Note: the PDK is modified. The flow below ran on ASAP7 with modified .lib files, in which the cells' delays, pin capacitances and power were randomly rescaled. The results are therefore not those of the original ASAP7. The other PDK files (.lef, .gds, wire RC) are unchanged.

$ cat config.mk
export PLATFORM = asap7
export DESIGN_NAME = axi_lite_master_bridge_flat
export DESIGN_NICKNAME = d
export VERILOG_FILES = /design/src/rtl/axi_lite_pkg.sv /design/src/rtl/axi_lite_master_bridge_if.sv /design/src/rtl/axi_lite_master_bridge.sv /design/src/flat_wrapper.sv
export SDC_FILE = /design/constraint.sdc
export NUM_CORES = 1
export LEC_CHECK = 0
export ABC_AREA = 0
export ABC_CLOCK_PERIOD_IN_PS = 4740
export BUFFER_PORTS_ARGS = -buffer_cell BUFx2_ASAP7_75t_R
export CAP_MARGIN = 20
export CORE_MARGIN = 1.2
export CORE_UTILIZATION = 50
export CORNER = WC
export DETAILED_ROUTE_END_ITERATION = 10
export HOLD_SLACK_MARGIN = 6.0
export PLACE_DENSITY = 0.82
export SYNTH_ARGS = -nofsm -noshare
export SYNTH_HDL_FRONTEND = slang
export SYNTH_SLANG_ARGS = --single-unit
export WC_NLDM_LIB_FILES = /design/modified/asap7sc7p5t_AO_RVT_SS_nldm_211120.lib /design/modified/asap7sc7p5t_INVBUF_RVT_SS_nldm_220122.lib /design/modified/asap7sc7p5t_OA_RVT_SS_nldm_211120.lib /design/modified/asap7sc7p5t_SIMPLE_RVT_SS_nldm_211120.lib /design/modified/asap7sc7p5t_SEQ_RVT_SS_nldm_220123.lib
$ cat constraint.sdc
# times in ps, capacitances in fF
create_clock -name ACLK -period 4740 [get_ports ACLK]
set_input_delay 948 -clock ACLK [delete_from_list [all_inputs] [get_ports ACLK]]
set_output_delay 948 -clock ACLK [all_outputs]
set_load 3 [all_outputs]
$ cat src/rtl/axi_lite_pkg.sv
// -----------------------------------------------------------------------------
// axi_lite_pkg
// Shared AXI4-Lite definitions for the master bridge: response codes, the
// default protection value and one-hot state encodings for the write and
// read state machines.
// Ports: none (package).
// -----------------------------------------------------------------------------
package axi_lite_pkg;

  localparam logic [1:0] OKAY   = 2'b00;
  localparam logic [1:0] EXOKAY = 2'b01;
  localparam logic [1:0] SLVERR = 2'b10;
  localparam logic [1:0] DECERR = 2'b11;

  localparam logic [2:0] PROT_DEFAULT = 3'b000;

  typedef enum logic [3:0] {
    W_IDLE = 4'b0001,
    W_SEND = 4'b0010,
    W_RESP = 4'b0100,
    W_DONE = 4'b1000
  } wr_state_e;

  typedef enum logic [3:0] {
    R_IDLE = 4'b0001,
    R_ADDR = 4'b0010,
    R_DATA = 4'b0100,
    R_DONE = 4'b1000
  } rd_state_e;

  // Error flag reported to the core: set for SLVERR and DECERR (RESP[1]).
  function automatic logic resp_is_err(input logic [1:0] resp);
    return (resp == SLVERR) || (resp == DECERR);
  endfunction

endpackage

$ cat src/rtl/axi_lite_master_bridge_if.sv
// -----------------------------------------------------------------------------
// axi_lite_master_bridge_if
// AXI4-Lite bus bundle (AW, W, B, AR, R channels). Clock and reset are kept
// outside the interface as plain module ports.
// Modports:
//   master - drives AW/W/AR payload and VALIDs, BREADY, RREADY
//   slave  - drives AWREADY, WREADY, BVALID/BRESP, ARREADY, RVALID/RDATA/RRESP
// -----------------------------------------------------------------------------
interface axi_lite_master_bridge_if #(
  parameter int ADDR_W = 64,
  parameter int DATA_W = 64,
  parameter int STRB_W = DATA_W / 8
);

  logic              AWVALID;
  logic              AWREADY;
  logic [ADDR_W-1:0] AWADDR;
  logic [2:0]        AWPROT;

  logic              WVALID;
  logic              WREADY;
  logic [DATA_W-1:0] WDATA;
  logic [STRB_W-1:0] WSTRB;

  logic              BVALID;
  logic              BREADY;
  logic [1:0]        BRESP;

  logic              ARVALID;
  logic              ARREADY;
  logic [ADDR_W-1:0] ARADDR;
  logic [2:0]        ARPROT;

  logic              RVALID;
  logic              RREADY;
  logic [DATA_W-1:0] RDATA;
  logic [1:0]        RRESP;

  modport master (
    output AWVALID, AWADDR, AWPROT, input AWREADY,
    output WVALID, WDATA, WSTRB, input WREADY,
    input BVALID, BRESP, output BREADY,
    output ARVALID, ARADDR, ARPROT, input ARREADY,
    input RVALID, RDATA, RRESP, output RREADY
  );

  modport slave (
    input AWVALID, AWADDR, AWPROT, output AWREADY,
    input WVALID, WDATA, WSTRB, output WREADY,
    output BVALID, BRESP, input BREADY,
    input ARVALID, ARADDR, ARPROT, output ARREADY,
    output RVALID, RDATA, RRESP, input RREADY
  );

endinterface

$ cat src/rtl/axi_lite_master_bridge.sv
// -----------------------------------------------------------------------------
// axi_lite_master_bridge
// Bridges core read/write request ports onto an AXI4-Lite master interface.
// The write and read paths each run their own FSM; AW and W handshakes are
// tracked independently and completion is reported only after B/R arrives.
// With SERIALIZE=1 at most one transaction is in flight and a simultaneous
// read/write request is resolved in favour of the write.
// Ports:
//   ACLK, ARESET                      clock, async active-high reset
//   rd_req_*  / rd_rsp_*              core read request / response
//   wr_req_*  / wr_rsp_*              core write request / completion
//   m_axi                             AXI4-Lite master bus
// -----------------------------------------------------------------------------
module axi_lite_master_bridge
  import axi_lite_pkg::*;
#(
  parameter int ADDR_W    = 64,
  parameter int DATA_W    = 64,
  parameter int STRB_W    = DATA_W / 8,
  parameter bit SERIALIZE = 1'b0
) (
  input  logic                     ACLK,
  input  logic                     ARESET,
  input  logic                     rd_req_valid,
  output logic                     rd_req_ready,
  input  logic [ADDR_W-1:0]        rd_req_addr,
  output logic                     rd_rsp_valid,
  input  logic                     rd_rsp_ready,
  output logic [DATA_W-1:0]        rd_rsp_data,
  output logic                     rd_rsp_err,
  input  logic                     wr_req_valid,
  output logic                     wr_req_ready,
  input  logic [ADDR_W-1:0]        wr_req_addr,
  input  logic [DATA_W-1:0]        wr_req_data,
  input  logic [STRB_W-1:0]        wr_req_strb,
  output logic                     wr_rsp_valid,
  input  logic                     wr_rsp_ready,
  output logic                     wr_rsp_err,
  axi_lite_master_bridge_if.master m_axi
);

  wr_state_e         wr_state, wr_state_nxt;
  rd_state_e         rd_state, rd_state_nxt;
  logic              aw_done, w_done;
  logic [ADDR_W-1:0] wr_addr, rd_addr;
  logic [DATA_W-1:0] wr_data;
  logic [STRB_W-1:0] wr_strb;
  logic              wr_grant_ok, rd_grant_ok;

  // Acceptance gates: ready is held low during reset, and in serialise mode
  // each path waits for the other to be idle; a pending write beats a read.
  always_comb begin
    wr_grant_ok = !ARESET;
    rd_grant_ok = !ARESET;
    if (SERIALIZE) begin
      wr_grant_ok = wr_grant_ok && (rd_state == R_IDLE);
      rd_grant_ok = rd_grant_ok && (wr_state == W_IDLE) && !wr_req_valid;
    end
  end

  // ---------------------------------------------------------------- write path
  // NOTE: every output of a combinational block gets a default before the case,
  // so no path leaves a signal unassigned and no latch is inferred.
  always_comb begin
    wr_state_nxt  = wr_state;
    wr_req_ready  = 1'b0;
    m_axi.AWVALID = 1'b0;
    m_axi.WVALID  = 1'b0;
    m_axi.BREADY  = 1'b0;
    wr_rsp_valid  = 1'b0;
    unique case (wr_state)
      W_IDLE: begin
        wr_req_ready = wr_grant_ok;
        if (wr_req_valid && wr_grant_ok) wr_state_nxt = W_SEND;
      end
      W_SEND: begin
        m_axi.AWVALID = !aw_done;
        m_axi.WVALID  = !w_done;
        // Covers AW and W completing in the same cycle as well as separately.
        if ((aw_done || m_axi.AWREADY) && (w_done || m_axi.WREADY))
          wr_state_nxt = W_RESP;
      end
      W_RESP: begin
        m_axi.BREADY = 1'b1;
        if (m_axi.BVALID) wr_state_nxt = W_DONE;
      end
      W_DONE: begin
        wr_rsp_valid = 1'b1;
        if (wr_rsp_ready) wr_state_nxt = W_IDLE;
      end
      default: wr_state_nxt = W_IDLE;
    endcase
  end

  // NOTE: state and payload use non-blocking assignments so every register
  // samples pre-edge values regardless of statement order.
  // NOTE: payload registers are reset too, because the bus addresses, write
  // data/strobe and read data must read as zero while reset is held.
  always_ff @(posedge ACLK or posedge ARESET) begin
    if (ARESET) begin
      wr_state   <= W_IDLE;
      aw_done    <= 1'b0;
      w_done     <= 1'b0;
      wr_addr    <= '0;
      wr_data    <= '0;
      wr_strb    <= '0;
      wr_rsp_err <= 1'b0;
    end else begin
      wr_state <= wr_state_nxt;
      unique case (wr_state)
        W_IDLE: if (wr_req_valid && wr_req_ready) begin
          wr_addr <= wr_req_addr;
          wr_data <= wr_req_data;
          wr_strb <= wr_req_strb;
          aw_done <= 1'b0;
          w_done  <= 1'b0;
        end
        W_SEND: begin
          if (m_axi.AWVALID && m_axi.AWREADY) aw_done <= 1'b1;
          if (m_axi.WVALID && m_axi.WREADY)   w_done  <= 1'b1;
        end
        W_RESP: if (m_axi.BVALID) wr_rsp_err <= resp_is_err(m_axi.BRESP);
        default: ;
      endcase
    end
  end

  assign m_axi.AWADDR = wr_addr;
  assign m_axi.AWPROT = PROT_DEFAULT;
  assign m_axi.WDATA  = wr_data;
  assign m_axi.WSTRB  = wr_strb;

  // ----------------------------------------------------------------- read path
  always_comb begin
    rd_state_nxt  = rd_state;
    rd_req_ready  = 1'b0;
    m_axi.ARVALID = 1'b0;
    m_axi.RREADY  = 1'b0;
    rd_rsp_valid  = 1'b0;
    unique case (rd_state)
      R_IDLE: begin
        rd_req_ready = rd_grant_ok;
        if (rd_req_valid && rd_grant_ok) rd_state_nxt = R_ADDR;
      end
      R_ADDR: begin
        m_axi.ARVALID = 1'b1;
        if (m_axi.ARREADY) rd_state_nxt = R_DATA;
      end
      R_DATA: begin
        m_axi.RREADY = 1'b1;
        if (m_axi.RVALID) rd_state_nxt = R_DONE;
      end
      R_DONE: begin
        rd_rsp_valid = 1'b1;
        if (rd_rsp_ready) rd_state_nxt = R_IDLE;
      end
      default: rd_state_nxt = R_IDLE;
    endcase
  end

  always_ff @(posedge ACLK or posedge ARESET) begin
    if (ARESET) begin
      rd_state    <= R_IDLE;
      rd_addr     <= '0;
      rd_rsp_data <= '0;
      rd_rsp_err  <= 1'b0;
    end else begin
      rd_state <= rd_state_nxt;
      unique case (rd_state)
        R_IDLE: if (rd_req_valid && rd_req_ready) rd_addr <= rd_req_addr;
        // rd_rsp_data keeps the last value until the next read returns.
        R_DATA: if (m_axi.RVALID) begin
          rd_rsp_data <= m_axi.RDATA;
          rd_rsp_err  <= resp_is_err(m_axi.RRESP);
        end
        default: ;
      endcase
    end
  end

  assign m_axi.ARADDR = rd_addr;
  assign m_axi.ARPROT = PROT_DEFAULT;

endmodule

$ cat src/flat_wrapper.sv
// flat-port wrapper written by rule: the top's interface ports become plain ports
module axi_lite_master_bridge_flat import axi_lite_pkg::*;
#(
  parameter int ADDR_W    = 64,
  parameter int DATA_W    = 64,
  parameter int STRB_W    = DATA_W / 8,
  parameter bit SERIALIZE = 1'b0
)
  (ACLK, ARESET, rd_req_valid, rd_req_ready, rd_req_addr, rd_rsp_valid, rd_rsp_ready, rd_rsp_data, rd_rsp_err, wr_req_valid, wr_req_ready, wr_req_addr, wr_req_data, wr_req_strb, wr_rsp_valid, wr_rsp_ready, wr_rsp_err, m_axi_AWVALID, m_axi_AWADDR, m_axi_AWPROT, m_axi_AWREADY, m_axi_WVALID, m_axi_WDATA, m_axi_WSTRB, m_axi_WREADY, m_axi_BVALID, m_axi_BRESP, m_axi_BREADY, m_axi_ARVALID, m_axi_ARADDR, m_axi_ARPROT, m_axi_ARREADY, m_axi_RVALID, m_axi_RDATA, m_axi_RRESP, m_axi_RREADY);
  axi_lite_master_bridge_if #(.ADDR_W(ADDR_W), .DATA_W(DATA_W), .STRB_W(STRB_W)) m_axi_i ();
  input  logic ACLK;
  input  logic ARESET;
  input  logic rd_req_valid;
  output logic rd_req_ready;
  input  logic [ADDR_W-1:0] rd_req_addr;
  output logic rd_rsp_valid;
  input  logic rd_rsp_ready;
  output logic [DATA_W-1:0] rd_rsp_data;
  output logic rd_rsp_err;
  input  logic wr_req_valid;
  output logic wr_req_ready;
  input  logic [ADDR_W-1:0] wr_req_addr;
  input  logic [DATA_W-1:0] wr_req_data;
  input  logic [STRB_W-1:0] wr_req_strb;
  output logic wr_rsp_valid;
  input  logic wr_rsp_ready;
  output logic wr_rsp_err;
  output wire logic [$bits(m_axi_i.AWVALID)-1:0] m_axi_AWVALID;
  output wire logic [$bits(m_axi_i.AWADDR)-1:0] m_axi_AWADDR;
  output wire logic [$bits(m_axi_i.AWPROT)-1:0] m_axi_AWPROT;
  input wire logic [$bits(m_axi_i.AWREADY)-1:0] m_axi_AWREADY;
  output wire logic [$bits(m_axi_i.WVALID)-1:0] m_axi_WVALID;
  output wire logic [$bits(m_axi_i.WDATA)-1:0] m_axi_WDATA;
  output wire logic [$bits(m_axi_i.WSTRB)-1:0] m_axi_WSTRB;
  input wire logic [$bits(m_axi_i.WREADY)-1:0] m_axi_WREADY;
  input wire logic [$bits(m_axi_i.BVALID)-1:0] m_axi_BVALID;
  input wire logic [$bits(m_axi_i.BRESP)-1:0] m_axi_BRESP;
  output wire logic [$bits(m_axi_i.BREADY)-1:0] m_axi_BREADY;
  output wire logic [$bits(m_axi_i.ARVALID)-1:0] m_axi_ARVALID;
  output wire logic [$bits(m_axi_i.ARADDR)-1:0] m_axi_ARADDR;
  output wire logic [$bits(m_axi_i.ARPROT)-1:0] m_axi_ARPROT;
  input wire logic [$bits(m_axi_i.ARREADY)-1:0] m_axi_ARREADY;
  input wire logic [$bits(m_axi_i.RVALID)-1:0] m_axi_RVALID;
  input wire logic [$bits(m_axi_i.RDATA)-1:0] m_axi_RDATA;
  input wire logic [$bits(m_axi_i.RRESP)-1:0] m_axi_RRESP;
  output wire logic [$bits(m_axi_i.RREADY)-1:0] m_axi_RREADY;
  assign m_axi_AWVALID = m_axi_i.AWVALID;
  assign m_axi_AWADDR = m_axi_i.AWADDR;
  assign m_axi_AWPROT = m_axi_i.AWPROT;
  assign m_axi_i.AWREADY = m_axi_AWREADY;
  assign m_axi_WVALID = m_axi_i.WVALID;
  assign m_axi_WDATA = m_axi_i.WDATA;
  assign m_axi_WSTRB = m_axi_i.WSTRB;
  assign m_axi_i.WREADY = m_axi_WREADY;
  assign m_axi_i.BVALID = m_axi_BVALID;
  assign m_axi_i.BRESP = m_axi_BRESP;
  assign m_axi_BREADY = m_axi_i.BREADY;
  assign m_axi_ARVALID = m_axi_i.ARVALID;
  assign m_axi_ARADDR = m_axi_i.ARADDR;
  assign m_axi_ARPROT = m_axi_i.ARPROT;
  assign m_axi_i.ARREADY = m_axi_ARREADY;
  assign m_axi_i.RVALID = m_axi_RVALID;
  assign m_axi_i.RDATA = m_axi_RDATA;
  assign m_axi_i.RRESP = m_axi_RRESP;
  assign m_axi_RREADY = m_axi_i.RREADY;
  axi_lite_master_bridge #(.ADDR_W(ADDR_W), .DATA_W(DATA_W), .STRB_W(STRB_W), .SERIALIZE(SERIALIZE)) u_core (.ACLK(ACLK), .ARESET(ARESET), .rd_req_valid(rd_req_valid), .rd_req_ready(rd_req_ready), .rd_req_addr(rd_req_addr), .rd_rsp_valid(rd_rsp_valid), .rd_rsp_ready(rd_rsp_ready), .rd_rsp_data(rd_rsp_data), .rd_rsp_err(rd_rsp_err), .wr_req_valid(wr_req_valid), .wr_req_ready(wr_req_ready), .wr_req_addr(wr_req_addr), .wr_req_data(wr_req_data), .wr_req_strb(wr_req_strb), .wr_rsp_valid(wr_rsp_valid), .wr_rsp_ready(wr_rsp_ready), .wr_rsp_err(wr_rsp_err), .m_axi(m_axi_i));
endmodule
$ cat asap7_excerpts/config.mk
# Excerpt of asap7/config.mk
# A value set with ?= is a default, which the design's own settings replace.
export DONT_USE_CELLS          = *x1p*_ASAP7* *xp*_ASAP7*
export DONT_USE_CELLS          += SDF* ICG*
export PLACE_DENSITY ?= 0.60
export MIN_ROUTING_LAYER       ?= M2
export MIN_CLK_ROUTING_LAYER   ?= M4
export MAX_ROUTING_LAYER       ?= M7
$ cat asap7_excerpts/tech.lef
# Excerpt of asap7/lef/asap7_tech_1x_201209.lef
LAYER M2
  TYPE ROUTING ;
  DIRECTION HORIZONTAL ;
  WIDTH 0.018 ;
  PITCH 0.045 0.036 ;
END M2
LAYER M3
  TYPE ROUTING ;
  DIRECTION VERTICAL ;
  PITCH 0.036 ;
  WIDTH 0.018 ;
END M3
LAYER M4
  TYPE ROUTING ;
  DIRECTION HORIZONTAL ;
  PITCH 0.048 ;
  WIDTH 0.024 ;
END M4
LAYER M5
  TYPE ROUTING ;
  DIRECTION VERTICAL ;
  PITCH 0.048 ;
  WIDTH 0.024 ;
END M5
LAYER M6
  TYPE ROUTING ;
  DIRECTION HORIZONTAL ;
  PITCH 0.064 ;
  WIDTH 0.032 ;
END M6
LAYER M7
  TYPE ROUTING ;
  DIRECTION VERTICAL ;
  PITCH 0.064 ;
  WIDTH 0.032 ;
  TYPE ROUTING ;
  DIRECTION VERTICAL ;
END M7
# Excerpt of asap7/lef/asap7sc7p5t_28_R_1x_220121a.lef
SITE asap7sc7p5t
  CLASS CORE ;
  SIZE 0.054 BY 0.270 ;
END asap7sc7p5t
$ cat asap7_excerpts/setRC.tcl
# Excerpt of asap7/setRC.tcl
# kohm/um and fF/um, for estimates until the routed wires are extracted.
set_layer_rc -layer M2 -resistance 4.62311E-02 -capacitance 1.84542E-01
set_layer_rc -layer M3 -resistance 3.63251E-02 -capacitance 1.53955E-01
set_layer_rc -layer M4 -resistance 2.03083E-02 -capacitance 1.89434E-01
set_layer_rc -layer M5 -resistance 1.93005E-02 -capacitance 1.71593E-01
set_layer_rc -layer M6 -resistance 1.18619E-02 -capacitance 1.76146E-01
set_layer_rc -layer M7 -resistance 1.25311E-02 -capacitance 1.47030E-01
set_wire_rc -signal -resistance 3.23151E-02 -capacitance 1.73323E-01
set_wire_rc -clock -resistance 5.13971E-02 -capacitance 1.44549E-01
$ cat asap7_excerpts/modified/cells.lib
/* modified .lib (not the original values) */
/* Excerpt of the modified library that the flow read. It holds, for a selection of cell families,
   the type with the most total area after synthesis of run 1. It also covers part of the worst
   setup path after synthesis of run 1. Delay tables are given for some arcs of that path, cut to
   the rows and columns near its slews and loads. The other tables are samples, cut to their first
   index points. All files have the units and conditions of the first. Other cells, attributes and
   tables are omitted. */
/* /design/modified/asap7sc7p5t_AO_RVT_SS_nldm_211120.lib (modified) */
library (asap7sc7p5t_AO_RVT_SS_nldm_211120) {
  delay_model : table_lookup;
  capacitive_load_unit (1,ff);
  leakage_power_unit : "1pW";
  time_unit : "1ps";
  voltage_unit : "1V";
  input_threshold_pct_fall : 50;
  input_threshold_pct_rise : 50;
  nom_voltage : 0.63;
  output_threshold_pct_fall : 50;
  output_threshold_pct_rise : 50;
  slew_lower_threshold_pct_fall : 10;
  slew_lower_threshold_pct_rise : 10;
  slew_upper_threshold_pct_fall : 90;
  slew_upper_threshold_pct_rise : 90;
  lu_table_template (delay_template_7x7_x1) {
    variable_1 : input_net_transition;
    variable_2 : total_output_net_capacitance;
  }
  cell (AO22x1_ASAP7_75t_R) {
    area : 0.13122;
    leakage_power () {
      value : 1011.78;
    }
    pin (Y) {
      direction : output;
      function : "(A1 * A2) + (B1 * B2)";
      max_capacitance : 46.08;
      timing () {
        related_pin : "A1";
        timing_sense : positive_unate;
        timing_type : combinational;
        cell_rise (delay_template_7x7_x1) {
          index_1 ("5, 10, 20");
          index_2 ("0.72, 1.44, 2.88");
          values ( \
            "22.693, 26.9196, 34.3693", \
            "23.7029, 27.9292, 35.3767", \
            "25.6289, 29.8506, 37.3028" \
          );
        }
      }
    }
    pin (A1) {
      direction : input;
      capacitance : 0.302251;
      rise_capacitance : 0.302251;
      fall_capacitance : 0.301035;
    }
    pin (A2) {
      direction : input;
      capacitance : 0.331191;
      rise_capacitance : 0.329124;
      fall_capacitance : 0.331191;
    }
    pin (B1) {
      direction : input;
      capacitance : 0.321735;
      rise_capacitance : 0.321735;
      fall_capacitance : 0.317573;
    }
    pin (B2) {
      direction : input;
      capacitance : 0.343981;
      rise_capacitance : 0.343981;
      fall_capacitance : 0.343822;
    }
  }
}
/* /design/modified/asap7sc7p5t_INVBUF_RVT_SS_nldm_220122.lib (modified) */
library (asap7sc7p5t_INVBUF_RVT_SS_nldm_211120) {
  lu_table_template (delay_template_7x7_x1) {
    variable_1 : input_net_transition;
    variable_2 : total_output_net_capacitance;
  }
  power_lut_template (power_template_7x7_x1) {
    variable_1 : input_transition_time;
    variable_2 : total_output_net_capacitance;
  }
  cell (BUFx2_ASAP7_75t_R) {
    area : 0.0729;
    leakage_power () {
      value : 1150.4;
    }
    pin (Y) {
      direction : output;
      function : "A";
      max_capacitance : 92.16;
      timing () {
        related_pin : "A";
        timing_sense : positive_unate;
        timing_type : combinational;
        cell_rise (delay_template_7x7_x1) {
          index_1 ("5, 10");
          index_2 ("1.44, 2.88");
          values ( \
            "20.9901, 25.5461", \
            "22.6216, 27.198" \
          );
        }
      }
    }
    pin (A) {
      direction : input;
      capacitance : 0.531825;
      rise_capacitance : 0.531825;
      fall_capacitance : 0.531694;
    }
  }
  cell (INVx1_ASAP7_75t_R) {
    area : 0.04374;
    leakage_power () {
      value : 381.865;
    }
    pin (Y) {
      direction : output;
      function : "!A";
      max_capacitance : 46.08;
      timing () {
        related_pin : "A";
        timing_sense : negative_unate;
        timing_type : combinational;
        cell_rise (delay_template_7x7_x1) {
          index_1 ("5, 10, 20");
          index_2 ("23.04, 46.08");
          values ( \
            "207.687, 407.751", \
            "210.081, 410.173", \
            "215.038, 414.837" \
          );
        }
      }
      internal_power () {
        related_pin : "A";
        rise_power (power_template_7x7_x1) {
          index_1 ("5, 10, 20");
          index_2 ("0.72, 1.44");
          values ( \
            "0.178334, 0.181087", \
            "0.173236, 0.17716", \
            "0.167395, 0.170108" \
          );
        }
      }
    }
    pin (A) {
      direction : input;
      capacitance : 0.630855;
      rise_capacitance : 0.630855;
      fall_capacitance : 0.630142;
    }
  }
}
/* /design/modified/asap7sc7p5t_OA_RVT_SS_nldm_211120.lib (modified) */
library (asap7sc7p5t_OA_RVT_SS_nldm_211120) {
  lu_table_template (delay_template_7x7_x1) {
    variable_1 : input_net_transition;
    variable_2 : total_output_net_capacitance;
  }
  power_lut_template (power_template_7x7_x1) {
    variable_1 : input_transition_time;
    variable_2 : total_output_net_capacitance;
  }
  cell (OA21x2_ASAP7_75t_R) {
    area : 0.10206;
    leakage_power () {
      value : 1073.14;
    }
    pin (Y) {
      direction : output;
      function : "(A1 * B) + (A2 * B)";
      max_capacitance : 92.16;
      timing () {
        related_pin : "A1";
        timing_sense : positive_unate;
        timing_type : combinational;
        cell_rise (delay_template_7x7_x1) {
          index_1 ("5, 10, 20");
          index_2 ("1.44, 2.88");
          values ( \
            "28.3855, 33.8395", \
            "29.8247, 35.2863", \
            "33.0699, 38.5054" \
          );
        }
      }
      internal_power () {
        related_pin : "B";
        when : "(!A1 * A2)";
        rise_power (power_template_7x7_x1) {
          index_1 ("5, 10, 20");
          index_2 ("1.44, 2.88");
          values ( \
            "0.231259, 0.241418", \
            "0.228023, 0.237824", \
            "0.222558, 0.231433" \
          );
        }
      }
    }
    pin (A1) {
      direction : input;
      capacitance : 0.446314;
      rise_capacitance : 0.442248;
      fall_capacitance : 0.446314;
    }
    pin (A2) {
      direction : input;
      capacitance : 0.472344;
      rise_capacitance : 0.472344;
      fall_capacitance : 0.471666;
    }
    pin (B) {
      direction : input;
      capacitance : 0.462499;
      rise_capacitance : 0.462499;
      fall_capacitance : 0.457226;
    }
  }
}
/* /design/modified/asap7sc7p5t_SIMPLE_RVT_SS_nldm_211120.lib (modified) */
library (asap7sc7p5t_SIMPLE_RVT_SS_nldm_211120) {
  lu_table_template (delay_template_7x7_x1) {
    variable_1 : input_net_transition;
    variable_2 : total_output_net_capacitance;
  }
  cell (AND2x2_ASAP7_75t_R) {
    area : 0.08748;
    pin (Y) {
      direction : output;
      function : "(A * B)";
      max_capacitance : 92.16;
      timing () {
        related_pin : "A";
        timing_sense : positive_unate;
        timing_type : combinational;
        cell_rise (delay_template_7x7_x1) {
          index_1 ("160, 320");
          index_2 ("1.44, 2.88, 5.76, 11.52");
          values ( \
            "74.3078, 82.4944, 96.4509, 122.013", \
            "93.2334, 102.175, 116.78, 142.485" \
          );
        }
      }
    }
    pin (A) {
      direction : input;
      capacitance : 0.469871;
      rise_capacitance : 0.469871;
      fall_capacitance : 0.459012;
    }
    pin (B) {
      direction : input;
      capacitance : 0.514907;
      rise_capacitance : 0.514382;
      fall_capacitance : 0.514907;
    }
  }
  cell (AND4x1_ASAP7_75t_R) {
    area : 0.10206;
    leakage_power () {
      value : 1217.39;
    }
    pin (Y) {
      direction : output;
      function : "(A * B * C * D)";
      max_capacitance : 46.08;
    }
    pin (A) {
      direction : input;
      capacitance : 0.580714;
      rise_capacitance : 0.580023;
      fall_capacitance : 0.580714;
    }
    pin (B) {
      direction : input;
      capacitance : 0.536488;
      rise_capacitance : 0.536488;
      fall_capacitance : 0.527239;
    }
    pin (C) {
      direction : input;
      capacitance : 0.532674;
      rise_capacitance : 0.532674;
      fall_capacitance : 0.521816;
    }
    pin (D) {
      direction : input;
      capacitance : 0.552805;
      rise_capacitance : 0.552805;
      fall_capacitance : 0.540542;
    }
  }
  cell (NAND2x1_ASAP7_75t_R) {
    area : 0.08748;
    leakage_power () {
      value : 642.537;
    }
    pin (Y) {
      direction : output;
      function : "(!A) + (!B)";
      max_capacitance : 46.08;
      timing () {
        related_pin : "A";
        timing_sense : negative_unate;
        timing_type : combinational;
        cell_rise (delay_template_7x7_x1) {
          index_1 ("5, 10");
          index_2 ("0.72, 1.44, 2.88");
          values ( \
            "17.2097, 22.6666, 33.3506", \
            "19.1, 24.6038, 35.3321" \
          );
        }
      }
    }
    pin (A) {
      direction : input;
      capacitance : 1.11913;
      rise_capacitance : 1.11913;
      fall_capacitance : 1.07983;
    }
    pin (B) {
      direction : input;
      capacitance : 1.11858;
      rise_capacitance : 1.11847;
      fall_capacitance : 1.11858;
    }
  }
  cell (NOR2x1_ASAP7_75t_R) {
    area : 0.08748;
    leakage_power () {
      value : 689.79;
    }
    pin (Y) {
      direction : output;
      function : "(!A * !B)";
      max_capacitance : 46.08;
      timing () {
        related_pin : "A";
        timing_sense : negative_unate;
        timing_type : combinational;
        cell_rise (delay_template_7x7_x1) {
          index_1 ("5, 10, 20");
          index_2 ("0.72, 1.44");
          values ( \
            "15.0603, 20.0824", \
            "16.8229, 21.8823", \
            "19.8744, 24.9715" \
          );
        }
      }
    }
    pin (A) {
      direction : input;
      capacitance : 0.959009;
      rise_capacitance : 0.931354;
      fall_capacitance : 0.959009;
    }
    pin (B) {
      direction : input;
      capacitance : 0.974767;
      rise_capacitance : 0.974767;
      fall_capacitance : 0.97301;
    }
  }
  cell (OR2x2_ASAP7_75t_R) {
    area : 0.08748;
    leakage_power () {
      value : 824.938;
    }
    pin (Y) {
      direction : output;
      function : "(A) + (B)";
      max_capacitance : 92.16;
      timing () {
        related_pin : "A";
        timing_sense : positive_unate;
        timing_type : combinational;
        cell_rise (delay_template_7x7_x1) {
          index_1 ("5, 10, 20");
          index_2 ("1.44, 2.88, 5.76");
          values ( \
            "25.1795, 30.3012, 39.5711", \
            "26.9971, 32.114, 41.4131", \
            "30.4411, 35.5448, 44.8216" \
          );
        }
      }
    }
    pin (A) {
      direction : input;
      capacitance : 0.444652;
      rise_capacitance : 0.436764;
      fall_capacitance : 0.444652;
    }
    pin (B) {
      direction : input;
      capacitance : 0.457612;
      rise_capacitance : 0.457612;
      fall_capacitance : 0.456666;
    }
  }
  cell (TIEHIx1_ASAP7_75t_R) {
    area : 0.04374;
    leakage_power () {
      value : 0.519119;
    }
    pin (H) {
      direction : output;
      function : "1";
    }
  }
  cell (XOR2x2_ASAP7_75t_R) {
    area : 0.16038;
    leakage_power () {
      value : 1579.93;
    }
    pin (Y) {
      direction : output;
      function : "(A * !B) + (!A * B)";
      max_capacitance : 92.16;
      timing () {
        related_pin : "A";
        timing_sense : positive_unate;
        timing_type : combinational;
        when : "!B";
        cell_rise (delay_template_7x7_x1) {
          index_1 ("5, 10");
          index_2 ("1.44, 2.88, 5.76");
          values ( \
            "30.4528, 36.0815, 45.7798", \
            "31.7956, 37.4123, 47.1037" \
          );
        }
      }
    }
    pin (A) {
      direction : input;
      capacitance : 0.8642;
      rise_capacitance : 0.799177;
      fall_capacitance : 0.8642;
    }
    pin (B) {
      direction : input;
      capacitance : 0.919179;
      rise_capacitance : 0.919179;
      fall_capacitance : 0.911015;
    }
  }
}
/* /design/modified/asap7sc7p5t_SEQ_RVT_SS_nldm_220123.lib (modified) */
library (asap7sc7p5t_SEQ_RVT_SS_nldm_220123) {
  lu_table_template (delay_template_7x7) {
    variable_1 : input_net_transition;
    variable_2 : total_output_net_capacitance;
  }
  power_lut_template (passive_power_template_7x1) {
    variable_1 : input_transition_time;
  }
  cell (DFFASRHQNx1_ASAP7_75t_R) {
    area : 0.37908;
    leakage_power () {
      value : 2362.59;
    }
    pin (QN) {
      direction : output;
      function : "IQN";
      max_capacitance : 46.08;
      timing () {
        related_pin : "CLK";
        timing_sense : non_unate;
        timing_type : rising_edge;
        cell_rise (delay_template_7x7) {
          index_1 ("5, 10");
          index_2 ("0.72, 1.44");
          values ( \
            "89.7392, 99.4149", \
            "91.9312, 101.624" \
          );
        }
      }
    }
    pin (CLK) {
      direction : input;
      capacitance : 0.407943;
      rise_capacitance : 0.407943;
      fall_capacitance : 0.407392;
      internal_power () {
        when : "(!D * !RESETN * !SETN * !QN)";
        rise_power (passive_power_template_7x1) {
          index_1 ("5, 10, 20");
          values ( \
            "0.354488, 0.351862, 0.347704" \
          );
        }
      }
    }
    pin (D) {
      direction : input;
      capacitance : 0.496142;
      rise_capacitance : 0.496142;
      fall_capacitance : 0.490391;
    }
    pin (RESETN) {
      direction : input;
      capacitance : 0.661783;
      rise_capacitance : 0.661783;
      fall_capacitance : 0.659002;
    }
    pin (SETN) {
      direction : input;
      capacitance : 0.964825;
      rise_capacitance : 0.964825;
      fall_capacitance : 0.964346;
    }
    ff (IQN,IQNN) {
      clear : "!SETN";
      clocked_on : "CLK";
      next_state : "!D";
      preset : "!RESETN";
    }
  }
}
Results with the modified .lib:
# Yosys cells after proc, flatten, opt, wreduce, memory -nomap -nowiden
# Index checks and enable logic that the tools add are counted.
# word_totals
reg_bits	276
latch_bits	0
ram_bits	0
rom_bits	0
in_bits	279
output_inout_bits	281
wordCells	81
n_memories	0
# op_classes
add_sub_neg	0
n_mul	0
n_div	0
order_cmp	0
eq_ne	23
shifts	0
mux	24
bitwise	0
n_reduce_logical	23
# op_table
operator	n
two-way mux 4 bit	8
one-hot mux 4 bit (4 select lines)	2
two-way mux 1 bit	12
inequality test 2 x 1 -> 1 bit, second input constant	6
inequality test 2 bit, second input constant	5
== test 2 bit, second input constant	4
== test 4 x 1 -> 1 bit, second input constant	2
== test 4 x 2 -> 1 bit, second input constant	2
== test 4 x 3 -> 1 bit, second input constant	2
== test 4 bit, second input constant	2
AND reduction 2 bit	4
AND reduction 4 bit	2
logical AND 1 bit	7
AND reduction 3 bit	2
logical OR 1 bit	4
one-hot mux 1 bit (2 select lines)	2
zero test 1 bit	3
nonzero test 2 bit	1

# Logic depth before layout (Yosys ltp)
# Gate-level depths: netlist of run 1.
# depth
ltp_word	5
mapped_depth	7
mapped_depth_nobuf	4

# Worst setup path before layout of run 1
# No wires, ideal clock.
# synth_timing
kind	input -> output
from	in ARESET
to	out wr_req_ready
t_arrival_ps	3056.1
setup_slack_ps	735.9
path_stages	2
cell_sequence	INVx1 AND2x2
# synth_via
elab_chain_len	2
# synth_lines
element	line	text
start, declared	flat_wrapper.sv:12	input logic ARESET;
zero test 1 bit	axi_lite_master_bridge.sv:53	wr_grant_ok = !ARESET;
two-way mux 1 bit	axi_lite_master_bridge.sv:71	unique case (wr_state)
end, declared	flat_wrapper.sv:21	output logic wr_req_ready;
# No other way between the ends.

# Worst setup path after layout of run 1
# Ends and elaborated chain as after synthesis.

# Cells and area after synthesis of run 1, for the excerpt's cell types
# synth_cell_usage
cell_type	n	area_um2
DFFASRHQNx1	276	104.626
OA21x2	267	27.250
INVx1	286	12.510
NAND2x1	136	11.897
OR2x2	136	11.897
BUFx2	44	3.208
AO22x1	5	0.656
AND4x1	5	0.510
AND2x2	3	0.262
XOR2x2	1	0.160
NOR2x1	1	0.087
TIEHIx1	1	0.044
other types (15)	47	5.045
all cells	1208	178.153

# Slew, load and delay along the worst setup path after synthesis of run 1
# No wires, ideal clock.
# synth_launch
kind	input -> output
port_arrival_ps	948.0
# synth_path_arcs
cell_type	pins	edges	input_transition_ps	fanout	output_load_fF	cell_delay_ps
INVx1	A -> Y	fall -> rise	0.0	278	184.62	1608.1
AND2x2	A -> Y	rise -> rise	3544.5	1	3.00	500.0
# synth_path_end
t_arrival_ps	3056.1
t_required_ps	3792.0
setup_slack_ps	735.9

Results with the modified .lib:
==> results of run 1 <==
==> where the power goes <==
group / switching (W) / total, W / internal (W)
Combinational: 0.0000667 / 0.000172 / 0.000105
Sequential: 0.0000149 / 0.000176 / 0.000160
Clock: 0.0000185 / 0.0000598 / 0.0000412
Total: 0.000100 / 0.000408 / 0.000306
==> synthesized netlist by cell type, types with 2 or more instances <==
cell | instances | area (um^2)
INVx1 | 286 | 12.5
DFFASRHQNx1 | 276 | 105
OA21x2 | 267 | 27.3
NAND2x1 | 136 | 11.9
OR2x2 | 136 | 11.9
BUFx2 | 44 | 3.21
BUFx3 | 13 | 1.14
BUFx6f | 11 | 1.60
AO21x1 | 6 | 0.525
AND4x1 | 5 | 0.510
AO22x1 | 5 | 0.656
OR3x1 | 5 | 0.437
AND2x2 | 3 | 0.262
OR5x1 | 2 | 0.233
==> stage by stage <==
step / utilization [%] / hold WS (ps) / setup WS [ps] / std cells / total power (W)
after floorplan: - / 117 / 736 / 1488 / 0.000294
after global placement: 65.5 / 118 / 2614 / 2117 / 0.000348
after detailed placement: 65.5 / 119 / 2614 / 2117 / 0.000349
after CTS: 67.7 / 120 / 2614 / 2172 / 0.000408
after global routing: 67.7 / 123 / 2602 / 2172 / 0.000417
final: 67.7 / 120 / 2615 / 2172 / 0.000408
==> layout by cell type, fill, tap and decap left out, types with 6 or more instances in the layout <==
cell         synthesis  layout
NAND2x1            136     136
BUFx2               44     563
TIEHIx1              1     276
OA21x2             267     267
DFFASRHQNx1        276     276
INVx2                1       6
TIELOx1              1       6
OR2x2              136     136
INVx1              286     285
BUFx8                0      31
AO21x1               6       6
==> sequential cells by signal, summed over array words and instances, names as in the netlist <==
name,flops
u_core.m_axi.ARADDR,64
u_core.m_axi.AWADDR,64
u_core.m_axi.WDATA,64
u_core.rd_rsp_data,64
u_core.m_axi.WSTRB,8
u_core.rd_state,4
u_core.wr_state,4
u_core.aw_done,1
u_core.rd_rsp_err,1
u_core.w_done,1
u_core.wr_rsp_err,1
==> worst register-to-register path, stage delays in order (launching register included) <==
cell and delay, ps:
DFFASRHQNx1 140, NAND2x1 42, OR5x1 129, BUFx2 156
BUFx5 138, OA21x2 94
==> worst paths after layout <==
path / from / endpoint / slack, ps / cells past startpoint
hold reg to reg: u_core.m_axi.ARADDR[35]$_DFFE_PP0P_ / u_core.m_axi.ARADDR[35]$_DFFE_PP0P_ / 120 / 2
setup / recovery: ARESET / wr_req_ready / 2615 / 4
min in group asynchronous: ARESET / u_core.rd_rsp_data[1]$_DFFE_PP0P_ / 871 / 2
setup reg to reg: u_core.rd_state[2]$_DFFE_PP0P_ / u_core.m_axi.ARADDR[44]$_DFFE_PP0P_ / 4000 / 5
max in group asynchronous: ARESET / u_core.m_axi.AWADDR[44]$_DFFE_PP0P_ / 3480 / 4
hold / removal: u_core.m_axi.ARADDR[35]$_DFFE_PP0P_ / u_core.m_axi.ARADDR[35]$_DFFE_PP0P_ / 120 / 2
==> cell type report <==
| cell class | count | share of cell area [%] |
|---|---|---|
| well taps | 138 | 1.70 |
| inverters | 287 | 5.34 |
| clock inverters | 9 | 0.240 |
| multi-input cells | 573 | 23.0 |
| repair buffers | 561 | 17.3 |
| tie cells | 282 | 5.20 |
| flip-flops and latches | 276 | 44.1 |
| clock buffers | 46 | 3.03 |
==> metal layers <==
layer	routed length [um]	GRT usage [%]
M7	0	0
M6	0	0
M5	532	7.50
M4	746	6.75
M3	1910	20.9
M2	1310	22.9
==> cells by family (layout without fill, tap and decap cells) <==
kind of cell | count (synthesis) | count (layout) | share of synthesized area [%]
xor gates and xnor gates | 1 | 1 | 0.0900
and+or+nand+nor | 290 | 290 | 14.3
buffers and inverters | 357 | 903 | 10.6
DFF | 276 | 276 | 58.7
AOI/OAI and AO/OA | 282 | 282 | 16.2
other | 2 | 282 | 0.0491
==> impl_metrics.yaml, run 1 <==
worst_setup_path:
  critPathMostFrequentCell: "BUFx2"
  crit_family: "buffers and inverters"
  path_buf_inv: 3
  slowest_delay_ps: 88
  worstPathMaxFanout: 30
  critical_path.cell_chain: "BUFx2, INVx3, AND2x2, BUFx2"
  cp-end-kind: "primary output"
  cpMaxStageDelayCell: "INVx3"
  crit_required_ps: 3792
  startpoint_type: "primary input"
  critPathKind: "primary input to primary output"
  arrival_ps: 1177
final_layout:
  drive_gt1_share_pct: 50.4
  area_delta_synth_final_pct: 33.1
  seq_area_um2: 105
  final_cell_area_um2: 237
  fillers: 1785
  multiInputGateArea_um2: 54.6
  diodes: 0
  final_nets: 2291
logic_synthesis:
  synth_cell_types: 27
  netlist_area_um2: 178
  synth-seq-cells: 276
  async_flop_share_pct: 100
  postSynthCellCount: 1208
  synth.avg_cell_area_um2: 0.147
  synth_top_flop_cell: "DFFASRHQNx1"
  synth_seq_area_share_pct: 58.7
  ys_warn_count: 1
global_route:
  grt.overflow.total: 0
  track_usage_pct: 11.6
  grt_pass1_wl_mm: 6.76
  grt_pass1_vias: 12600
  grt_max_degree: 140
routing:
  wl_per_cell_um: 2.07
  first_iter_violations: 278
  drcViolationCount: 0
  vias: 13400
  drtPass1Iterations: 4
  routed_wl_mm: 4.50
  viasPerCell: 6.15
  drtAntennaViolNets: 0
sta:
  fin_crit_ps: 2125
  hold_viol_final: 0
  finalSetupTns_ps: 0
  finalSetupViolations: 0
  finalCritPeriodShare_pct: 44.8
  finClkSkew_ps: 10.9
  maxSlewHeadroom_pct: -8.35
  rsz0062_at_grt: "false"
  worst_pin_slew_ps: 347
  fmax_mhz: 471
  slew_viol_final: 55
clock_network:
  hold_buffers: 0
  cts_tree: "done"
  clock-root-buffer: "BUFx4"
  insertion_delay_ps: 127
  cts_setup_buffers: 0
  clkSlewWorstSetupHoldPaths_ps: 20
  cts_inserted_buffers: 31
  h-tree-depth: 1
  cts_sinks: 276
  ctsResizeCount: 0
  cts_buffer_depth: 3
run:
  max_cap_viol_count: 0
power:
  pwr_density_cell_nw_per_um2: 1720
  total_leakage_power_nw: 1240
  ir_drop_mv: 0.468
floorplanning:
  fp.dieH_um: 21.3
  num_io_pins: 560
  rows: 69
  die_w_um: 21.3
  core_um2: 350
  initial_core_util_pct: 50.9
  die_area_um2: 453
placed_design:
  gp_congestion: 0.602
  placed_cell_area_um2: 229
  numPortBuffers: 551
  dp_hpwl_mm: 3.51
status:
  violations: "slew limit"
  outcome: "finished, violations left"
worst_hold_path:
  hp-class: "register to register"
No activity file was read; power rests on OpenSTA's default activity.
==> inputs of run 2 (changes only) <==
- ABC_AREA: 0 -> 1
- ABC_CLOCK_PERIOD_IN_PS: 4740 -> 2220
- CORE_UTILIZATION: 50 -> 51
- clock period: 4740 -> 2220 ps (I/O delays scaled with it)
Results with the modified .lib:
==> impl_metrics.yaml, run 2 <==
sta:
  worst_pin_slew_ps: 293
  hold_viol_final: 0
  finClkSkew_ps: 9.76
  layout_setup_ws_ps: 1092
  fin_crit_ps: 1128
  fin_hold_ws_ps: 107
  finalSetupTns_ps: 0
  fmax_mhz: 887
  finalSetupViolations: 0
  finalCritPeriodShare_pct: 50.8
  slew_viol_final: 0
  maxSlewHeadroom_pct: 8.51
  rsz0062_at_grt: "false"
floorplanning:
  initial_core_util_pct: 51.8
  fp.dieH_um: 21.8
  num_io_pins: 560
  die_w_um: 21.8
  die_area_um2: 474
  rows: 71
  core_um2: 370
routing:
  wl_per_cell_um: 2.22
  vias: 14900
  drcViolationCount: 0
  routed_wl_mm: 5.02
  first_iter_violations: 482
  drtPass1Iterations: 4
  viasPerCell: 6.60
  drtAntennaViolNets: 0
power:
  ir_drop_mv: 1.33
  pwr_density_cell_nw_per_um2: 3430
  total_leakage_power_nw: 1340
final_layout:
  final_nets: 2374
  area_delta_synth_final_pct: 29.2
  diodes: 0
  drive_gt1_share_pct: 40.5
  final_core_util_pct: 66.9
  final_cell_mix: "BUFx2, INVx1, DFFASRHQNx1, TIEHIx1, AO21x1"
  final_common_cell: "BUFx2"
  fillers: 1858
  final_cell_area_um2: 247
placed_design:
  gp_congestion: 0.592
  numPortBuffers: 551
  preCtsSetupSlack_ps: 1088
  placed_cell_area_um2: 238
  dp_hpwl_mm: 3.81
logic_synthesis:
  synth_most_common_cell: "INVx1"
  synth.avg_cell_area_um2: 0.146
  synth_cell_types: 29
  synth_seq_area_share_pct: 54.7
  ys_warn_count: 1
  synth-seq-cells: 276
  ys_top_cells_by_area: "DFFASRHQNx1, OA21x2, AO21x1"
  synth_top_flop_cell: "DFFASRHQNx1"
  netlist_area_um2: 191
  postSynthCellCount: 1308
  async_flop_share_pct: 100
  netlist.area_leader.share_pct: 54.7
  yosysTopAreaCell: "DFFASRHQNx1"
  synth_common_cells: "INVx1, DFFASRHQNx1, AO21x1"
status:
  outcome: "complete, no violations"
worst_setup_path:
  startpoint_type: "primary input"
  critPathKind: "primary input to primary output"
  reg2regPathDepth: 5
  arrival_ps: 684
  worstPathMaxFanout: 87
  cp-end-kind: "primary output"
  crit_required_ps: 1776
worst_hold_path:
  holdPathStages: 3
  hp-class: "register to register"
global_route:
  grt_pass1_vias: 14100
  track_usage_pct: 12.5
  grt_pass1_wl_mm: 7.67
  grt_max_degree: 108
  grt.overflow.total: 0
clock_network:
  insertion_delay_ps: 116
  cts_inserted_buffers: 34
  hold_buffers: 0
  ctsResizeCount: 0
  cts_sinks: 276
  h-tree-depth: 2
  clock-root-buffer: "BUFx4"
  clkSlewWorstSetupHoldPaths_ps: 17
  cts_tree: "done"
  cts_buffer_depth: 3
  cts_setup_buffers: 0
run:
  max_cap_viol_count: 0
## run 2: path summary, 6_finish.rpt
check,endpoint,slack (ps),startpoint
max,rd_req_ready,1092,ARESET
min,u_core.m_axi.ARADDR[48]$_DFFE_PP0P_,107,u_core.m_axi.ARADDR[48]$_DFFE_PP0P_
max reg2reg,u_core.m_axi.AWADDR[58]$_DFFE_PP0P_,1484,u_core.wr_state[2]$_DFFE_PP0P_
min reg2reg,u_core.m_axi.ARADDR[48]$_DFFE_PP0P_,107,u_core.m_axi.ARADDR[48]$_DFFE_PP0P_
max in group asynchronous,u_core.wr_state[0]$_DFFE_PP1P_,1588,ARESET
min in group asynchronous,u_core.m_axi.AWADDR[18]$_DFFE_PP0P_,363,ARESET
## run 2: critical path, cell delays in order
cell and delay, ps:
BUFx2 40, CKINVDCx14 62, AND2x2 82, BUFx2 34
## run 2: cells by family (layout without fill, tap and decap cells)
kind of cell | after synthesis | in the layout | synth area share, %
AOI/OAI and AO/OA | 549 | 549 | 29.2
other | 2 | 282 | 0.0457
buffers and inverters | 440 | 970 | 13.7
DFF | 276 | 276 | 54.7
and+or+nand+nor | 41 | 41 | 2.38
## run 2: cell type report
type / count / area (um^2) / area share, %
repair buffers: 564 / 41.3 / 16.7
multi-input cells: 590 / 60.4 / 24.5
tie cells: 282 / 12.3 / 4.99
clock inverters: 4 / 0.262 / 0.106
flip-flops and latches: 276 / 105 / 42.3
inverters: 347 / 15.6 / 6.32
well taps: 142 / 4.14 / 1.68
clock buffers: 55 / 8.44 / 3.42
## run 2: metal layers
| metal | wire length, um | up-vias | global-route usage [%] |
|---|---|---|---|
| M7 | 0 | - | 0 |
| M6 | 0 | 0 | 0 |
| M5 | 416 | 0 | 5.98 |
| M4 | 937 | 370 | 8.30 |
| M3 | 2180 | 1431 | 22.5 |
| M2 | 1480 | 7746 | 25.6 |
| M1 | - | 5360 | - |
## run 2: stage by stage
stage,cells,power [W]
2_1_floorplan,1588,0.000607
4_1_cts,2260,0.000848
3_5_place_dp,2201,0.000709
3_3_place_gp,2201,0.000705
5_1_grt,2260,0.000867
6_report,2260,0.000847
## run 2: report_power, final
group | leakage [nW] | total (W) | switching, W | internal (W)
sequential | 403 | 0.000333 | 0.0000166 | 0.000316
combinational | 844 | 0.000372 | 0.000167 | 0.000205
clock | 96.1 | 0.000142 | 0.0000389 | 0.000103
total | 1340 | 0.000847 | 0.000222 | 0.000623
==> inputs of run 3 (changes only) <==
- ABC_AREA: 1 -> 0
- ABC_CLOCK_PERIOD_IN_PS: 2220 -> 950
- CORE_UTILIZATION: 51 -> 45
- PLACE_DENSITY: 0.82 -> 0.78
- clock period: 2220 -> 950 ps (I/O delays scaled with it)
Results with the modified .lib:
==> impl_metrics.yaml, run 3 (same netlist as run 1, synthesis figures left out) <==
worst_setup_path:
  worstPathMaxFanout: 8
  crit_required_ps: 760
  critPathKind: "register to primary output"
  cp-end-kind: "primary output"
  arrival_ps: 527
  startpoint_type: "register"
power:
  pwr_density_cell_nw_per_um2: 8500
  total_leakage_power_nw: 1250
  swShare_pct: 24.4
  p_int_w: 0.00153
  seqPwrFrac_pct: 43.2
  pwr-share-clk_pct: 14.4
  power.share.combinational_pct: 42.3
  ir_drop_mv: 2.58
  power_switching_w: 0.000493
routing:
  wl_per_cell_um: 2.06
  drtAntennaViolNets: 0
  routed_wl_mm: 4.49
  drcViolationCount: 0
  vias: 13300
  viasPerCell: 6.11
  drtPass1Iterations: 4
  first_iter_violations: 318
final_layout:
  drive_gt1_share_pct: 50.3
  final_core_util_pct: 60.9
  fillers: 1944
  area_delta_synth_final_pct: 33.5
  final_cell_mix: "BUFx2, INVx1, DFFASRHQNx1, TIEHIx1, OA21x2"
  final_common_cell: "BUFx2"
  final_nets: 2289
  diodes: 0
clock_network:
  cts_buffer_depth: 3
  cts_setup_buffers: 0
  cts_tree: "done"
  cts_inserted_buffers: 31
  clkSlewWorstSetupHoldPaths_ps: 20
  insertion_delay_ps: 131
  hold_buffers: 0
  cts_sinks: 276
  ctsResizeCount: 0
  h-tree-depth: 1
  clock-root-buffer: "BUFx4"
sta:
  rsz0062_at_grt: "false"
  slew_viol_final: 72
  finalCritPeriodShare_pct: 75.4
  fin_crit_ps: 717
  finalSetupTns_ps: 0
  fmax_mhz: 1400
  maxSlewHeadroom_pct: -13.5
  finalSetupViolations: 0
  worst_pin_slew_ps: 363
  hold_viol_final: 0
  finClkSkew_ps: 11.5
global_route:
  grt_max_degree: 139
  grt.overflow.total: 0
  grt_pass1_wl_mm: 6.82
  grt_pass1_vias: 12400
  track_usage_pct: 10.5
floorplanning:
  initial_core_util_pct: 45.6
  fp.dieH_um: 22.3
  core_um2: 391
  die_area_um2: 497
  num_io_pins: 560
  rows: 73
  die_w_um: 22.3
placed_design:
  numPortBuffers: 551
  gp_congestion: 0.589
  dp_hpwl_mm: 3.45
status:
  outcome: "finished, violations left"
  violations: "slew limit"
worst_hold_path:
  hp-class: "primary input to register"
run:
  max_cap_viol_count: 0
run 3: changes by cell type in the layout (fill, tap and decap cells not counted), sizes merged, moves of 4 or more:
cell	previous run	this run
NOR2	12	1
OA21	201	267
AO21	203	6
INV	350	289
AND2	8	3
NAND2	14	136
AO31	4	0
AOI21	134	1
OR2	2	136
AND4	0	5
BUF	619	608
run 3: area by class of cell:
type	count	area (um^2)	share of cell area (%)
Inverter	287	13.0	5.46
Tap cell	146	4.26	1.79
Clock buffer	49	7.23	3.04
Clock inverter	3	0.204	0.0858
Tie cell	282	12.3	5.19
Multi-Input combinational cell	573	54.6	23.0
Sequential cell	276	105	44.0
Timing Repair Buffer	559	41.6	17.5
run 3: metal layers:
layer | track usage [%] | vias to the layer above | routed length (um)
M1 | - | 4917 | -
M2 | 20.8 | 6824 | 1330
M3 | 19.4 | 1125 | 1950
M4 | 5.83 | 422 | 717
M5 | 6.47 | 2 | 488
M6 | 0 | 0 | 0
M7 | 0 | - | 0
run 3: power by group through the flow:
stage	sequential, W	clock [W]	combinational (W)
after floorplan	0.000876	0	0.000576
after global placement	0.000881	0	0.000850
after detailed placement	0.000883	0	0.000854
after CTS	0.000874	0.000294	0.000857
after global routing	0.000881	0.000303	0.000885
final	0.000874	0.000292	0.000856
run 3: through the flow:
stage / hold WS (ps) / worst slack, ps / power [W] / instances / area [um^2]
6_report: 63.8 / 233 / 0.00202 / 2175 / 238
3_3_place_gp: 119 / 317 / 0.00173 / 2122 / 230
2_1_floorplan: 117 / 89.9 / 0.00145 / 1488 / 190
5_1_grt: 53.9 / 210 / 0.00207 / 2175 / 238
3_5_place_dp: 119 / 317 / 0.00174 / 2122 / 230
4_1_cts: 56.8 / 229 / 0.00203 / 2174 / 237
run 3: worst paths after layout:
check | from | depth (start not counted) | slack [ps] | to
min in group asynchronous | ARESET | 2 | 111 | u_core.rd_rsp_data[1]$_DFFE_PP0P_
max in group asynchronous | ARESET | 3 | 591 | u_core.m_axi.WDATA[0]$_DFFE_PP0P_
hold reg to reg | u_core.m_axi.ARADDR[16]$_DFFE_PP0P_ | 2 | 119 | u_core.m_axi.ARADDR[16]$_DFFE_PP0P_
hold / removal | m_axi_ARREADY | 2 | 64 | u_core.rd_state[1]$_DFFE_PP0P_
setup reg to reg | u_core.wr_state[1]$_DFFE_PP0P_ | 5 | 356 | u_core.m_axi.AWADDR[40]$_DFFE_PP0P_
setup / recovery | u_core.wr_state[1]$_DFFE_PP0P_ | 4 | 233 | m_axi_WVALID
run 3: worst max-delay path, stage by stage, from the launching register on:
cell         delay (ps)
DFFASRHQNx1         160
INVx1                43
AND4x1               97
AND2x2               62
BUFx2                33
